===== src/rtl/ft600_pkg.sv =====
// Shared types and constants for the FT600 245-mode FIFO bus chip model.
package ft600_pkg;

    localparam int unsigned DATA_W = 16;
    localparam int unsigned BE_W   = 2;

    typedef struct packed {
        logic [BE_W-1:0]   be;
        logic [DATA_W-1:0] data;
    } ft_word_t;

    localparam logic [BE_W-1:0] BE_BOTH = 2'b11;
    localparam logic [BE_W-1:0] BE_HI   = 2'b10;
    localparam logic [BE_W-1:0] BE_NONE = 2'b00;

endpackage


===== src/rtl/ft600_word_fifo.sv =====
// Synchronous first-word-fall-through FIFO of bus words; head is visible on dout
// whenever the FIFO is non-empty.
module ft600_word_fifo
    import ft600_pkg::*;
#(
    parameter  int unsigned DEPTH = 16,
    localparam int unsigned AW    = $clog2(DEPTH),
    localparam int unsigned CW    = AW + 1
) (
    input  logic          clk,
    input  logic          rst,
    input  logic          push,
    input  ft_word_t      din,
    input  logic          pop,
    output ft_word_t      dout,
    output logic [CW-1:0] count,
    output logic          full,
    output logic          empty
);

    ft_word_t        mem [DEPTH];
    logic [AW-1:0]   wr_ptr;
    logic [AW-1:0]   rd_ptr;
    logic            do_push;
    logic            do_pop;

    // Requests against a full/empty FIFO are ignored rather than corrupting state.
    assign do_push = push & ~full;
    assign do_pop  = pop & ~empty;

    always_ff @(posedge clk) begin
        if (rst) begin
            wr_ptr <= '0;
            rd_ptr <= '0;
            count  <= '0;
        end else begin
            if (do_push) wr_ptr <= wr_ptr + AW'(1);
            if (do_pop)  rd_ptr <= rd_ptr + AW'(1);
            case ({do_push, do_pop})
                2'b10:   count <= count + CW'(1);
                2'b01:   count <= count - CW'(1);
                default: count <= count;
            endcase
        end
    end

    // Storage carries no reset; the pointers define what is valid.
    always_ff @(posedge clk) begin
        if (do_push) mem[wr_ptr] <= din;
    end

    assign dout  = mem[rd_ptr];
    assign full  = (count == CW'(DEPTH));
    assign empty = (count == '0);

endmodule


===== config.mk =====
export PLATFORM = ihp-sg13g2
export DESIGN_NAME = ft600_word_fifo
export DESIGN_NICKNAME = d
export VERILOG_FILES = /design/src/rtl/ft600_pkg.sv /design/src/rtl/ft600_word_fifo.sv
export SDC_FILE = /design/constraint.sdc
export NUM_CORES = 1
export LEC_CHECK = 0
export BUFFER_PORTS_ARGS = -buffer_cell sg13g2_buf_2
export CELL_PAD_IN_SITES_DETAIL_PLACEMENT = 0
export CELL_PAD_IN_SITES_GLOBAL_PLACEMENT = 1
export CORE_MARGIN = 20
export CORE_UTILIZATION = 45
export DETAILED_ROUTE_END_ITERATION = 7
export HOLD_SLACK_MARGIN = 0.15
export PLACE_DENSITY_LB_ADDON = 0.1
export SYNTH_ARGS = -nofsm -noshare
export SYNTH_HDL_FRONTEND = slang
export SYNTH_SLANG_ARGS = --single-unit

===== constraint.sdc =====
create_clock -name clk -period 1.8 [get_ports clk]
set_clock_uncertainty 0.1 [all_clocks]
set_input_delay 0.36 -clock clk [delete_from_list [all_inputs] [get_ports clk]]
set_output_delay 0.36 -clock clk [all_outputs]
set_load 0.005 [all_outputs]

==> key figures, run 1 <==
Run status
  – Status: finished, final reports clean

STA
  – RSZ-0062 raised after global routing: true
  – Worst Tran Pin Value: 0.323 ns
  – Max-slew violations: 0
  – Tmin final: 1.76 ns
  – Setup violators final: 0
  – Period utilization: 0.975
  – Rel. slew slack: 0.871
  – Max-fanout violation count: 0
  – Max frequency: 0.570 GHz
  – Final hold violation count: 0
  – Setup ws final: 0.0448 ns
  – Hold WS: 0.176 ns

Floorplan
  – Die Y-Extent: 281 um
  – Total die area: 79100 um2
  – Core box area: 57400 um2
  – Die width: 281 um
  – # IOs: 47
  – FP Rows: 63
  – Tapcell Cnt: 0
  – Starting Density: 0.456

Detailed routing
  – WL per Instance: 33.5 um
  – Via count: 8111
  – Detail Route Antenna Nets: 0
  – Vias per cell: 5.84
  – DRT Pass-1 Iters: 4
  – DRC violations left: 0
  – Detailed Route WL: 46600 um
  – Starting DRT DRC Count: 272

Cells and area
  – Final non-filler cell area: 31400 um2
  – Most frequent cells in the layout: tiehi (305), dfrbpq_1 (302), mux2_1 (297)
  – Fin cells: 1390
  – Share of layout cells above drive strength 1: 0.142
  – Area grow syn2layout: 20.1%
  – Nets@finish: 1411
  – Leading cell type in the layout, fill and taps excluded: tiehi
  – Final Util: 0.548
  – N_diodes: 0

Job
  – Max-cap viol count: 0

Worst setup path
  – FF-to-FF Start: count[0]
  – Worst setup EP type: output port
  – Reg2reg setup slack: 0.10 ns
  – R2R cell count: 7
  – CP arrival: 1.30 ns
  – CP max FO: 8
  – Critical Path RT: 1.34 ns
  – CP Launch Type: flop
  – Critical path capture point: dout[8]
  – RR Endpoint: mem[10][5]
  – Crit Path Class: reg2out

Global routing
  – GRT Util Overall: 0.0768
  – Largest net degree at the start of global routing: 9
  – Grt ovf: 0
  – Antenna violations before repair: 0
  – Vias in the first global route: 9016
  – First-pass GRT wire length: 69500 um

Clocking
  – Worst skew pair latency: 0.31 ns
  – Clock-pin slew on the worst setup and hold paths: 0.03 ns
  – Clock buffer count from CTS: 48
  – Max H-tree Level: 3
  – Clock sinks: 305
  – Clk buf depth: 3
  – CTS tree: built
  – Clk root buf: buf_8

Placement
  – Inst Count DP: 1318
  – RD Place Congestion: 0.490
  – Placed instance area: 28700 um2
  – Detailed placement HPWL: 33300 um
  – Setup WS pre-CTS: 0.0711 ns
  – Buffers on Ports: 46

Pwr
  – Net switching power: 2.78 mW
  – Worst IR drop on VDD: 6.98 mV
  – Sw Share: 0.160
  – Clock Power Share: 0.326
  – Logic pwr share: 0.087
  – Sequential share of power: 0.587
  – Cell Pwr Density: 552 nW/um2
  – Internal Power: 14.6 mW
  – Leakage power total: 1850 nW

Logic synthesis
  – Sequential share of the synthesized area: 0.571
  – Ranking of synthesized cells by area: dfrbpq_1 (57%), mux2_1 (21%), mux4_1 (10%)
  – Post-synth top area share: 0.571
  – Synth Cell Area: 26200 um2
  – #FFs+latches synth: 305
  – Synth Area per Inst: 28.1 um2
  – Top cell type by total area after synthesis: dfrbpq_1
  – Cell variety after synth: 30
  – Total of warnings raised by yosys: 1
  – Syn Inst Count: 931

Hold path
  – Hold/Removal Path Class: in2reg
sequential cells by signal (all words and copies together), names as in the netlist, named ones only:
register and flops:
count 5, rd_ptr 4, mem 288, wr_ptr 4
worst max-delay path: stages (launching register included):
cell	delay (ns)
dfrbpq_2	0.22
buf_16	0.10
buf_16	0.08
buf_16	0.08
mux4_1	0.22
a22oi_1	0.10
nand2_1	0.09
buf_2	0.09
stage by stage:
step	setup TNS, ns	power (mW)
after global placement	0	11.7
after CTS	-0.0148	17.4
after floorplan	0	11.3
final	0	17.4
after detailed placement	0	11.7
after global routing	-0.698	17.8
synth_stat cells (all sizes together):
cell    instances
nor2b           8
nand4           2
a21oi           6
o21ai           7
mux4           72
dfrbpq        305
nand2          23
and2            3
nor3            8
a22oi          37
nor4            7
nand3b          1
nand2b          5
mux2          297
or4             1
or3             9
xnor2           4
nand3           3
and3            2
inv             5
buf           108
tiehi           1
nor2           17
power groups by stage:
stage               Sequential (mW)  Combinational (mW)  Clock (mW)
finish                         10.2                1.52        5.65
global route                   10.2                1.66        5.96
CTS                            10.2                1.48        5.72
detailed placement             10.3                1.45           0
floorplan                      10.2                1.09           0
global placement               10.3                1.44           0
cell families (layout without fill, tap and decap cells):
| kind of cell | after synthesis | in the layout | synth area share |
|---|---|---|---|
| xor gates and xnor gates | 4 | 4 | 0.00222 |
| other | 1 | 305 | 0.000277 |
| DFF | 305 | 305 | 0.571 |
| and+or+nand+nor | 89 | 89 | 0.0332 |
| muxes | 369 | 369 | 0.311 |
| buffers and inverters | 113 | 268 | 0.0630 |
| AOI/OAI and AO/OA | 50 | 50 | 0.0200 |
layer usage:
metal   wire (um)  global-route usage  part of all wire  vias up
Metal1          -                   -                 -     4365
Metal5          0                   0                 0        -
Metal4        164                   0            0.0035        0
Metal2      24300               0.178              0.52     3711
Metal3      22200               0.133              0.48       35
repair_timing:
item | CTS | global route
resized for setup | 31 | 23
hold buffers | 6 | 3
setup buffers | 2 | 11
hold endpoints to repair | 11 | 3
cloned | 0 | 0
endpoints found under the setup margin | 18 | 26
pin swaps | 4 | 14
cell type report:
cell class              count  area [um2]
flip-flops and latches    305       14900
multi-input cells         512        9610
inverters                   5        27.2
clock inverters             1        5.44
fillers                  2892       25900
repair buffers            212        2570
tie cells                 305        2210
clock buffers              50        2070
worst min path at each step:
stage | from | end | slack [ns] | cells after the start
after global routing | din[2] | mem[13][2] | 0.15 | 2
after CTS | din[2] | mem[13][2] | 0.15 | 2
after global placement | rd_ptr[3] | flop | 0.21 | 2
after detailed placement | mem[2][6] | mem[2][6] | 0.21 | 1
after floorplan | rd_ptr[3] | flop | 0.19 | 2
final | din[2] | mem[13][2] | 0.18 | 2
Note: power is estimated with default switching activity, not from simulation.
==> run 2: changes to the inputs <==
--- a/config.mk
+++ b/config.mk
@@ -9,7 +9,7 @@
 export CELL_PAD_IN_SITES_DETAIL_PLACEMENT = 0
 export CELL_PAD_IN_SITES_GLOBAL_PLACEMENT = 1
 export CORE_MARGIN = 20
-export CORE_UTILIZATION = 45
+export CORE_UTILIZATION = 54
 export DETAILED_ROUTE_END_ITERATION = 7
 export HOLD_SLACK_MARGIN = 0.15
 export PLACE_DENSITY_LB_ADDON = 0.1
==> key figures, run 2 (synthesized netlist as in run 1, its figures left out) <==
Cells and area
  – Reg with most FFs: mem (unchanged)
  – Nets@finish: 1397 (was 1411)
  – Final Util: 0.662 (was 0.548)
  – Area grow syn2layout: 19.7% (was 20.1%)
  – Leading cell type in the layout, fill and taps excluded: tiehi (unchanged)
  – Most frequent cells in the layout: tiehi (305), dfrbpq_1 (303), mux2_1 (297) (was tiehi (305), dfrbpq_1 (302), mux2_1 (297))
  – N_diodes: 0 (unchanged)
  – Share of layout cells above drive strength 1: 0.132 (was 0.142)
  – Top flop regs: mem (288), count (5) (unchanged)
  – Max reg flops: 288 (unchanged)
  – Fin cells: 1376 (was 1390)

Floorplan
  – Core box area: 47400 um2 (was 57400 um2)
  – FP Rows: 57 (was 63)
  – Die Y-Extent: 260 um (was 281 um)
  – Total die area: 67700 um2 (was 79100 um2)
  – Die width: 260 um (was 281 um)
  – Tapcell Cnt: 0 (unchanged)
  – # IOs: 47 (unchanged)
  – Starting Density: 0.553 (was 0.456)

Global routing
  – Antenna violations before repair: 0 (unchanged)
  – Vias in the first global route: 9061 (was 9016)
  – Largest net degree at the start of global routing: 9 (unchanged)
  – First-pass GRT wire length: 65900 um (was 69500 um)
  – GRT Util Overall: 0.0837 (was 0.0768)
  – Grt ovf: 0 (unchanged)

Worst setup path
  – FF-to-FF Start: count[0] (unchanged)
  – CP max FO: 7 (was 8)
  – Worst setup EP type: output port (unchanged)
  – Crit Path Class: reg2out (unchanged)
  – CP arrival: 1.31 ns (was 1.30 ns)
  – CP Launch Type: flop (unchanged)
  – Critical Path RT: 1.34 ns (about the same)

Detailed routing
  – Detail Route Antenna Nets: 0 (unchanged)
  – Starting DRT DRC Count: 299 (was 272)
  – Vias per cell: 5.83 (was 5.84)
  – DRT Pass-1 Iters: 4 (unchanged)
  – Metal2 wire length: 22700 um (was 24300 um)
  – DR WL Metal4: 347 um (was 164 um)
  – Via count: 8025 (was 8111)
  – Metal3 wire len: 20000 um (was 22200 um)
  – WL per Instance: 31.3 um (was 33.5 um)
  – Detailed Route WL: 43100 um (was 46600 um)
  – DRC violations left: 0 (unchanged)

STA
  – Setup ws final: 0.0324 ns (was 0.0448 ns)
  – Worst Tran Pin Value: 0.317 ns (was 0.323 ns)
  – Max-fanout violation count: 0 (unchanged)
  – Max frequency: 0.566 GHz (was 0.570 GHz)
  – Setup violators final: 0 (unchanged)
  – Hold WS: 0.180 ns (was 0.176 ns)
  – TNS Setup: 0 ns (unchanged)
  – Final hold violation count: 0 (unchanged)
  – Period utilization: 0.982 (was 0.975)
  – Rel. slew slack: 0.874 (was 0.871)
  – Tmin final: 1.77 ns (was 1.76 ns)
  – RSZ-0062 raised after global routing: true (unchanged)
  – Max-slew violations: 0 (unchanged)

Hold path
  – Hold Startpoint: din[12] (was din[2])
  – Hold/Removal Path Class: in2reg (unchanged)

Clocking
  – Worst skew pair latency: 0.31 ns (about the same)
  – Clk root buf: buf_8 (unchanged)
  – Clock buffer count from CTS: 48 (unchanged)
  – Clock sinks: 305 (unchanged)
  – Clock-pin slew on the worst setup and hold paths: 0.03 ns (about the same)
  – Max H-tree Level: 3 (unchanged)
  – CTS tree: built (unchanged)
  – Clk buf depth: 3 (unchanged)

Placement
  – Detailed placement HPWL: 31400 um (was 33300 um)
  – Setup WS pre-CTS: 0.0607 ns (was 0.0711 ns)
  – Inst Count DP: 1308 (was 1318)
  – Buffers on Ports: 46 (unchanged)
  – RD Place Congestion: 0.496 (was 0.490)

Pwr
  – Cell Pwr Density: 552 nW/um2 (about the same)
  – Worst IR drop on VDD: 9.89 mV (was 6.98 mV)
  – Leakage power total: 1240 nW (was 1850 nW)

Run status
  – Status: finished, final reports clean (unchanged)

Job
  – Max-cap viol count: 0 (unchanged)
==> run 2: changes by cell type in the layout (fill, tap and decap cells not counted) <==
cell           delta
and2_1            +1
and2_2            -1
buf_16            +4
buf_2            -11
buf_4             +1
buf_8             -6
dfrbpq_1          +1
dfrbpq_2          -1
dlygate4sd3_1     -2
nand2_1           +4
nand2_2           -4
nor2_1            -1
nor2_2            +1
==> run 2: path summary, 6_finish.rpt <==
path                 to  slack (ns)  cells past startpoint
max             dout[3]        0.03                      6
min reg2reg   mem[6][3]        0.21                      1
min          mem[4][12]        0.18                      2
max reg2reg  mem[5][10]        0.14                      6
==> run 2: repair_timing <==
item                                    in CTS  in global routing
hold endpoints to repair                     6                  2
gates resized for setup                     27                 42
endpoints found under the setup margin      18                 35
pin swaps                                    4                 21
hold buffers                                 5                  2
setup buffers                                2                  8
==> run 2: metal layers <==
layer | vias up | global-route usage | share of wire
Metal1 | 4331 | - | -
Metal2 | 3648 | 0.198 | 0.53
Metal3 | 46 | 0.142 | 0.46
Metal4 | 0 | 0.000191 | 0.0081
Metal5 | - | 0 | 0
==> run 2: final cells by class <==
class | count | area, um2
clock inverters | 1 | 5.44
multi-input cells | 512 | 9600
flip-flops and latches | 305 | 14900
tie cells | 305 | 2210
repair buffers | 198 | 2490
inverters | 5 | 27.2
clock buffers | 50 | 2070
fillers | 2056 | 16000
==> run 2: power breakdown <==
part / internal [mW] / switching [mW] / total (mW)
combinational: 0.907 / 0.590 / 1.50
clock: 3.67 / 1.95 / 5.61
sequential: 9.98 / 0.216 / 10.2
total: 14.6 / 2.75 / 17.3
==> run 2: stage by stage <==
stage                     power [mW]  area (um2)
after floorplan                 11.3       28400
after global placement          11.7       28500
after detailed placement        11.7       28500
after CTS                       17.3       30800
after global routing            17.8       31400
final                           17.3       31400
==> run 2: critical path, stage by stage (launching register included) <==
cell and delay [ns]:
dfrbpq_2 0.23, buf_16 0.11, buf_16 0.08, mux4_1 0.21, a22oi_1 0.16, nand2_1 0.11, buf_2 0.10
==> run 3: changes to the inputs <==
--- a/config.mk
+++ b/config.mk
@@ -8,11 +8,11 @@
 export BUFFER_PORTS_ARGS = -buffer_cell sg13g2_buf_2
 export CELL_PAD_IN_SITES_DETAIL_PLACEMENT = 0
 export CELL_PAD_IN_SITES_GLOBAL_PLACEMENT = 1
-export CORE_MARGIN = 20
 export CORE_UTILIZATION = 54
 export DETAILED_ROUTE_END_ITERATION = 7
 export HOLD_SLACK_MARGIN = 0.15
 export PLACE_DENSITY_LB_ADDON = 0.1
+export REMOVE_ABC_BUFFERS = 1
 export SYNTH_ARGS = -nofsm -noshare
 export SYNTH_HDL_FRONTEND = slang
 export SYNTH_SLANG_ARGS = --single-unit
==> key figures, run 3 (synthesized netlist as in run 1, its figures left out) <==
Run status
  – Status: complete, but fails checks (was finished, final reports clean)
  – Failing checks: setup timing

Worst setup path
  – WP buf/inv: 3 (unchanged)
  – Worst path cell trace: buf_8 -> buf_4 -> mux4_1 -> a22oi_1 -> nand2_1 -> buf_2 (was buf_16 -> buf_16 -> mux4_1 -> a22oi_1 -> nand2_1 -> buf_2)
  – Crit Path Class: reg2out (unchanged)
  – CP arrival: 1.36 ns (was 1.31 ns)
  – Critical Path Max Stage Delay: 0.25 ns (was 0.23 ns)
  – Crit path max-delay family: buffers and inverters (unchanged)
  – CP max FO: 8 (was 7)
  – Worst setup EP type: output port (unchanged)
  – CP Launch Type: flop (unchanged)
  – Critical Path RT: 1.34 ns (about the same)
  – Slowest cell on crit path: mux4_1 (was dfrbpq_2)

Pwr
  – Worst IR drop on VDD: 8.01 mV (was 9.89 mV)
  – Internal Power: 14.5 mW (was 14.6 mW)
  – Cell Pwr Density: 553 nW/um2 (was 552 nW/um2)
  – Logic pwr share: 0.084 (was 0.086)
  – Sw Share: 0.158 (was 0.159)
  – Net switching power: 2.73 mW (was 2.75 mW)
  – Leakage power total: 1250 nW (was 1240 nW)
  – Sequential share of power: 0.591 (was 0.589)
  – Clock Power Share: 0.325 (was 0.324)
  – Design Power: 17.3 mW (about the same)

STA
  – Tmin final: 1.82 ns (was 1.77 ns)
  – Max-fanout violation count: 0 (unchanged)
  – Setup violators final: 1 (was 0)
  – Setup ws final: -0.0204 ns (was 0.0324 ns)
  – Max frequency: 0.549 GHz (was 0.566 GHz)
  – RSZ-0062 raised after global routing: true (unchanged)
  – Max-slew violations: 0 (unchanged)
  – Worst Tran Pin Value: 0.265 ns (was 0.317 ns)
  – Rel. slew slack: 0.894 (was 0.874)
  – Final hold violation count: 0 (unchanged)
  – Period utilization: 1.01 (was 0.982)

Detailed routing
  – DRT Pass-1 Iters: 4 (unchanged)
  – Starting DRT DRC Count: 289 (was 299)
  – WL per Instance: 31.6 um (was 31.3 um)
  – DRC violations left: 0 (unchanged)
  – Via count: 8076 (was 8025)
  – Metal3 wire len: 20400 um (was 20000 um)
  – DR WL Metal4: 223 um (was 347 um)
  – Vias per cell: 5.85 (was 5.83)
  – Metal2 wire length: 22900 um (was 22700 um)
  – Detail Route Antenna Nets: 0 (unchanged)
  – Detailed Route WL: 43600 um (was 43100 um)

Cells and area
  – Register cell area after layout: 14900 um2 (unchanged)
  – Area of the multi-input gates: 9610 um2 (was 9600 um2)
  – Top flop regs: mem (288), count (5) (unchanged)
  – Area grow syn2layout: 19.1% (was 19.7%)
  – Most frequent cells in the layout: tiehi (305), dfrbpq_1 (303), mux2_1 (297) (unchanged)
  – Reg with most FFs: mem (unchanged)
  – Filler cell count: 2064 (was 2056)
  – Nets@finish: 1401 (was 1397)
  – Final non-filler cell area: 31200 um2 (was 31400 um2)
  – Final Util: 0.658 (was 0.662)
  – Share of layout cells above drive strength 1: 0.138 (was 0.132)
  – N_diodes: 0 (unchanged)
  – Max reg flops: 288 (unchanged)
  – Leading cell type in the layout, fill and taps excluded: tiehi (unchanged)

Placement
  – Detailed placement HPWL: 32000 um (was 31400 um)
  – Setup WS pre-CTS: 0.0778 ns (was 0.0607 ns)
  – Placed instance area: 28700 um2 (was 28500 um2)
  – Buffers on Ports: 46 (unchanged)
  – RD Place Congestion: 0.477 (was 0.496)

Clocking
  – CTS tree: built (unchanged)
  – Clock buffer count from CTS: 48 (unchanged)
  – Max H-tree Level: 3 (unchanged)
  – Clock sinks: 305 (unchanged)
  – Clock-pin slew on the worst setup and hold paths: 0.03 ns (about the same)
  – Clk root buf: buf_8 (unchanged)
  – Clk buf depth: 3 (unchanged)
  – Worst skew pair latency: 0.30 ns (was 0.31 ns)

Floorplan
  – Core box area: 47400 um2 (unchanged)
  – Die Y-Extent: 255 um (was 260 um)
  – FP Rows: 57 (unchanged)
  – Starting Density: 0.553 (unchanged)
  – Die width: 255 um (was 260 um)
  – Total die area: 65100 um2 (was 67700 um2)
  – Tapcell Cnt: 0 (unchanged)
  – # IOs: 47 (unchanged)

Global routing
  – GRT Util Overall: 0.0887 (was 0.0837)
  – Antenna violations before repair: 0 (unchanged)
  – Largest net degree at the start of global routing: 9 (unchanged)
  – Grt ovf: 0 (unchanged)
  – Vias in the first global route: 9067 (was 9061)
  – First-pass GRT wire length: 66900 um (was 65900 um)

Job
  – Max-cap viol count: 0 (unchanged)

Hold path
  – Hold/Removal Path Class: in2reg (unchanged)
## run 3: changes by cell type in the layout (fill, tap and decap cells not counted), sizes merged
cell	change
buf	+4
## run 3: worst paths after layout
path	depth (start not counted)	slack, ns	end	startpoint
setup / recovery	6	-0.02	dout[0]	flop
hold / removal	2	0.19	mem[13][5]	din[5]
setup reg to reg	7	0.12	mem[5][0]	count[0]
hold reg to reg	2	0.21	rd_ptr[3]	rd_ptr[3]
## run 3: worst register-to-register path, delay by kind of cell, from the launching register on
kind | cells | stage delay [ns]
DFF | 1 | 0.19
AOI/OAI and AO/OA | 1 | 0.19
muxes | 1 | 0.21
and+or+nand+nor | 2 | 0.39
buffers and inverters | 3 | 0.48
## run 3: power by group through the flow
stage          registers, mW  clock network (mW)  logic (mW)
2_1_floorplan           10.2                   0        1.02
3_3_place_gp            10.3                   0        1.38
3_5_place_dp            10.3                   0        1.39
4_1_cts                 10.2                5.67        1.44
5_1_grt                 10.2                5.92        1.58
6_report                10.2                5.61        1.45
## run 3: cell type report
class,instances,share of cell area
clock inverters,1,0.000175
clock buffers,50,0.0664
tie cells,305,0.0710
flip-flops and latches,305,0.479
repair buffers,202,0.0739
inverters,5,0.000873
multi-input cells,512,0.308
## run 3: timing repair
action | 4_1_cts | 5_1_grt
setup endpoints to repair | 18 | 27
pin swaps | 5 | 6
setup buffers | 4 | 1
hold buffers | 2 | 5
cloned | 0 | 0
endpoints found under the hold margin | 9 | 9
resized for setup | 38 | 7
## run 3: through the flow
step / setup TNS, ns / hold WS, ns / cells
5_1_grt: -1.59 / 0.153 / 1380
3_5_place_dp: 0 / 0.209 / 1317
2_1_floorplan: -77.55 / 0.180 / 1127
3_3_place_gp: 0 / 0.198 / 1317
4_1_cts: -0.370 / 0.150 / 1374
6_report: -0.0204 / 0.193 / 1380
## run 3: per-layer routing
layer   vias to the layer above  track usage  part of all wire
Metal5                        -            0                 0
Metal4                        0            0            0.0051
Metal3                       44        0.152              0.47
Metal2                     3699        0.208              0.53
Metal1                     4333            -                 -
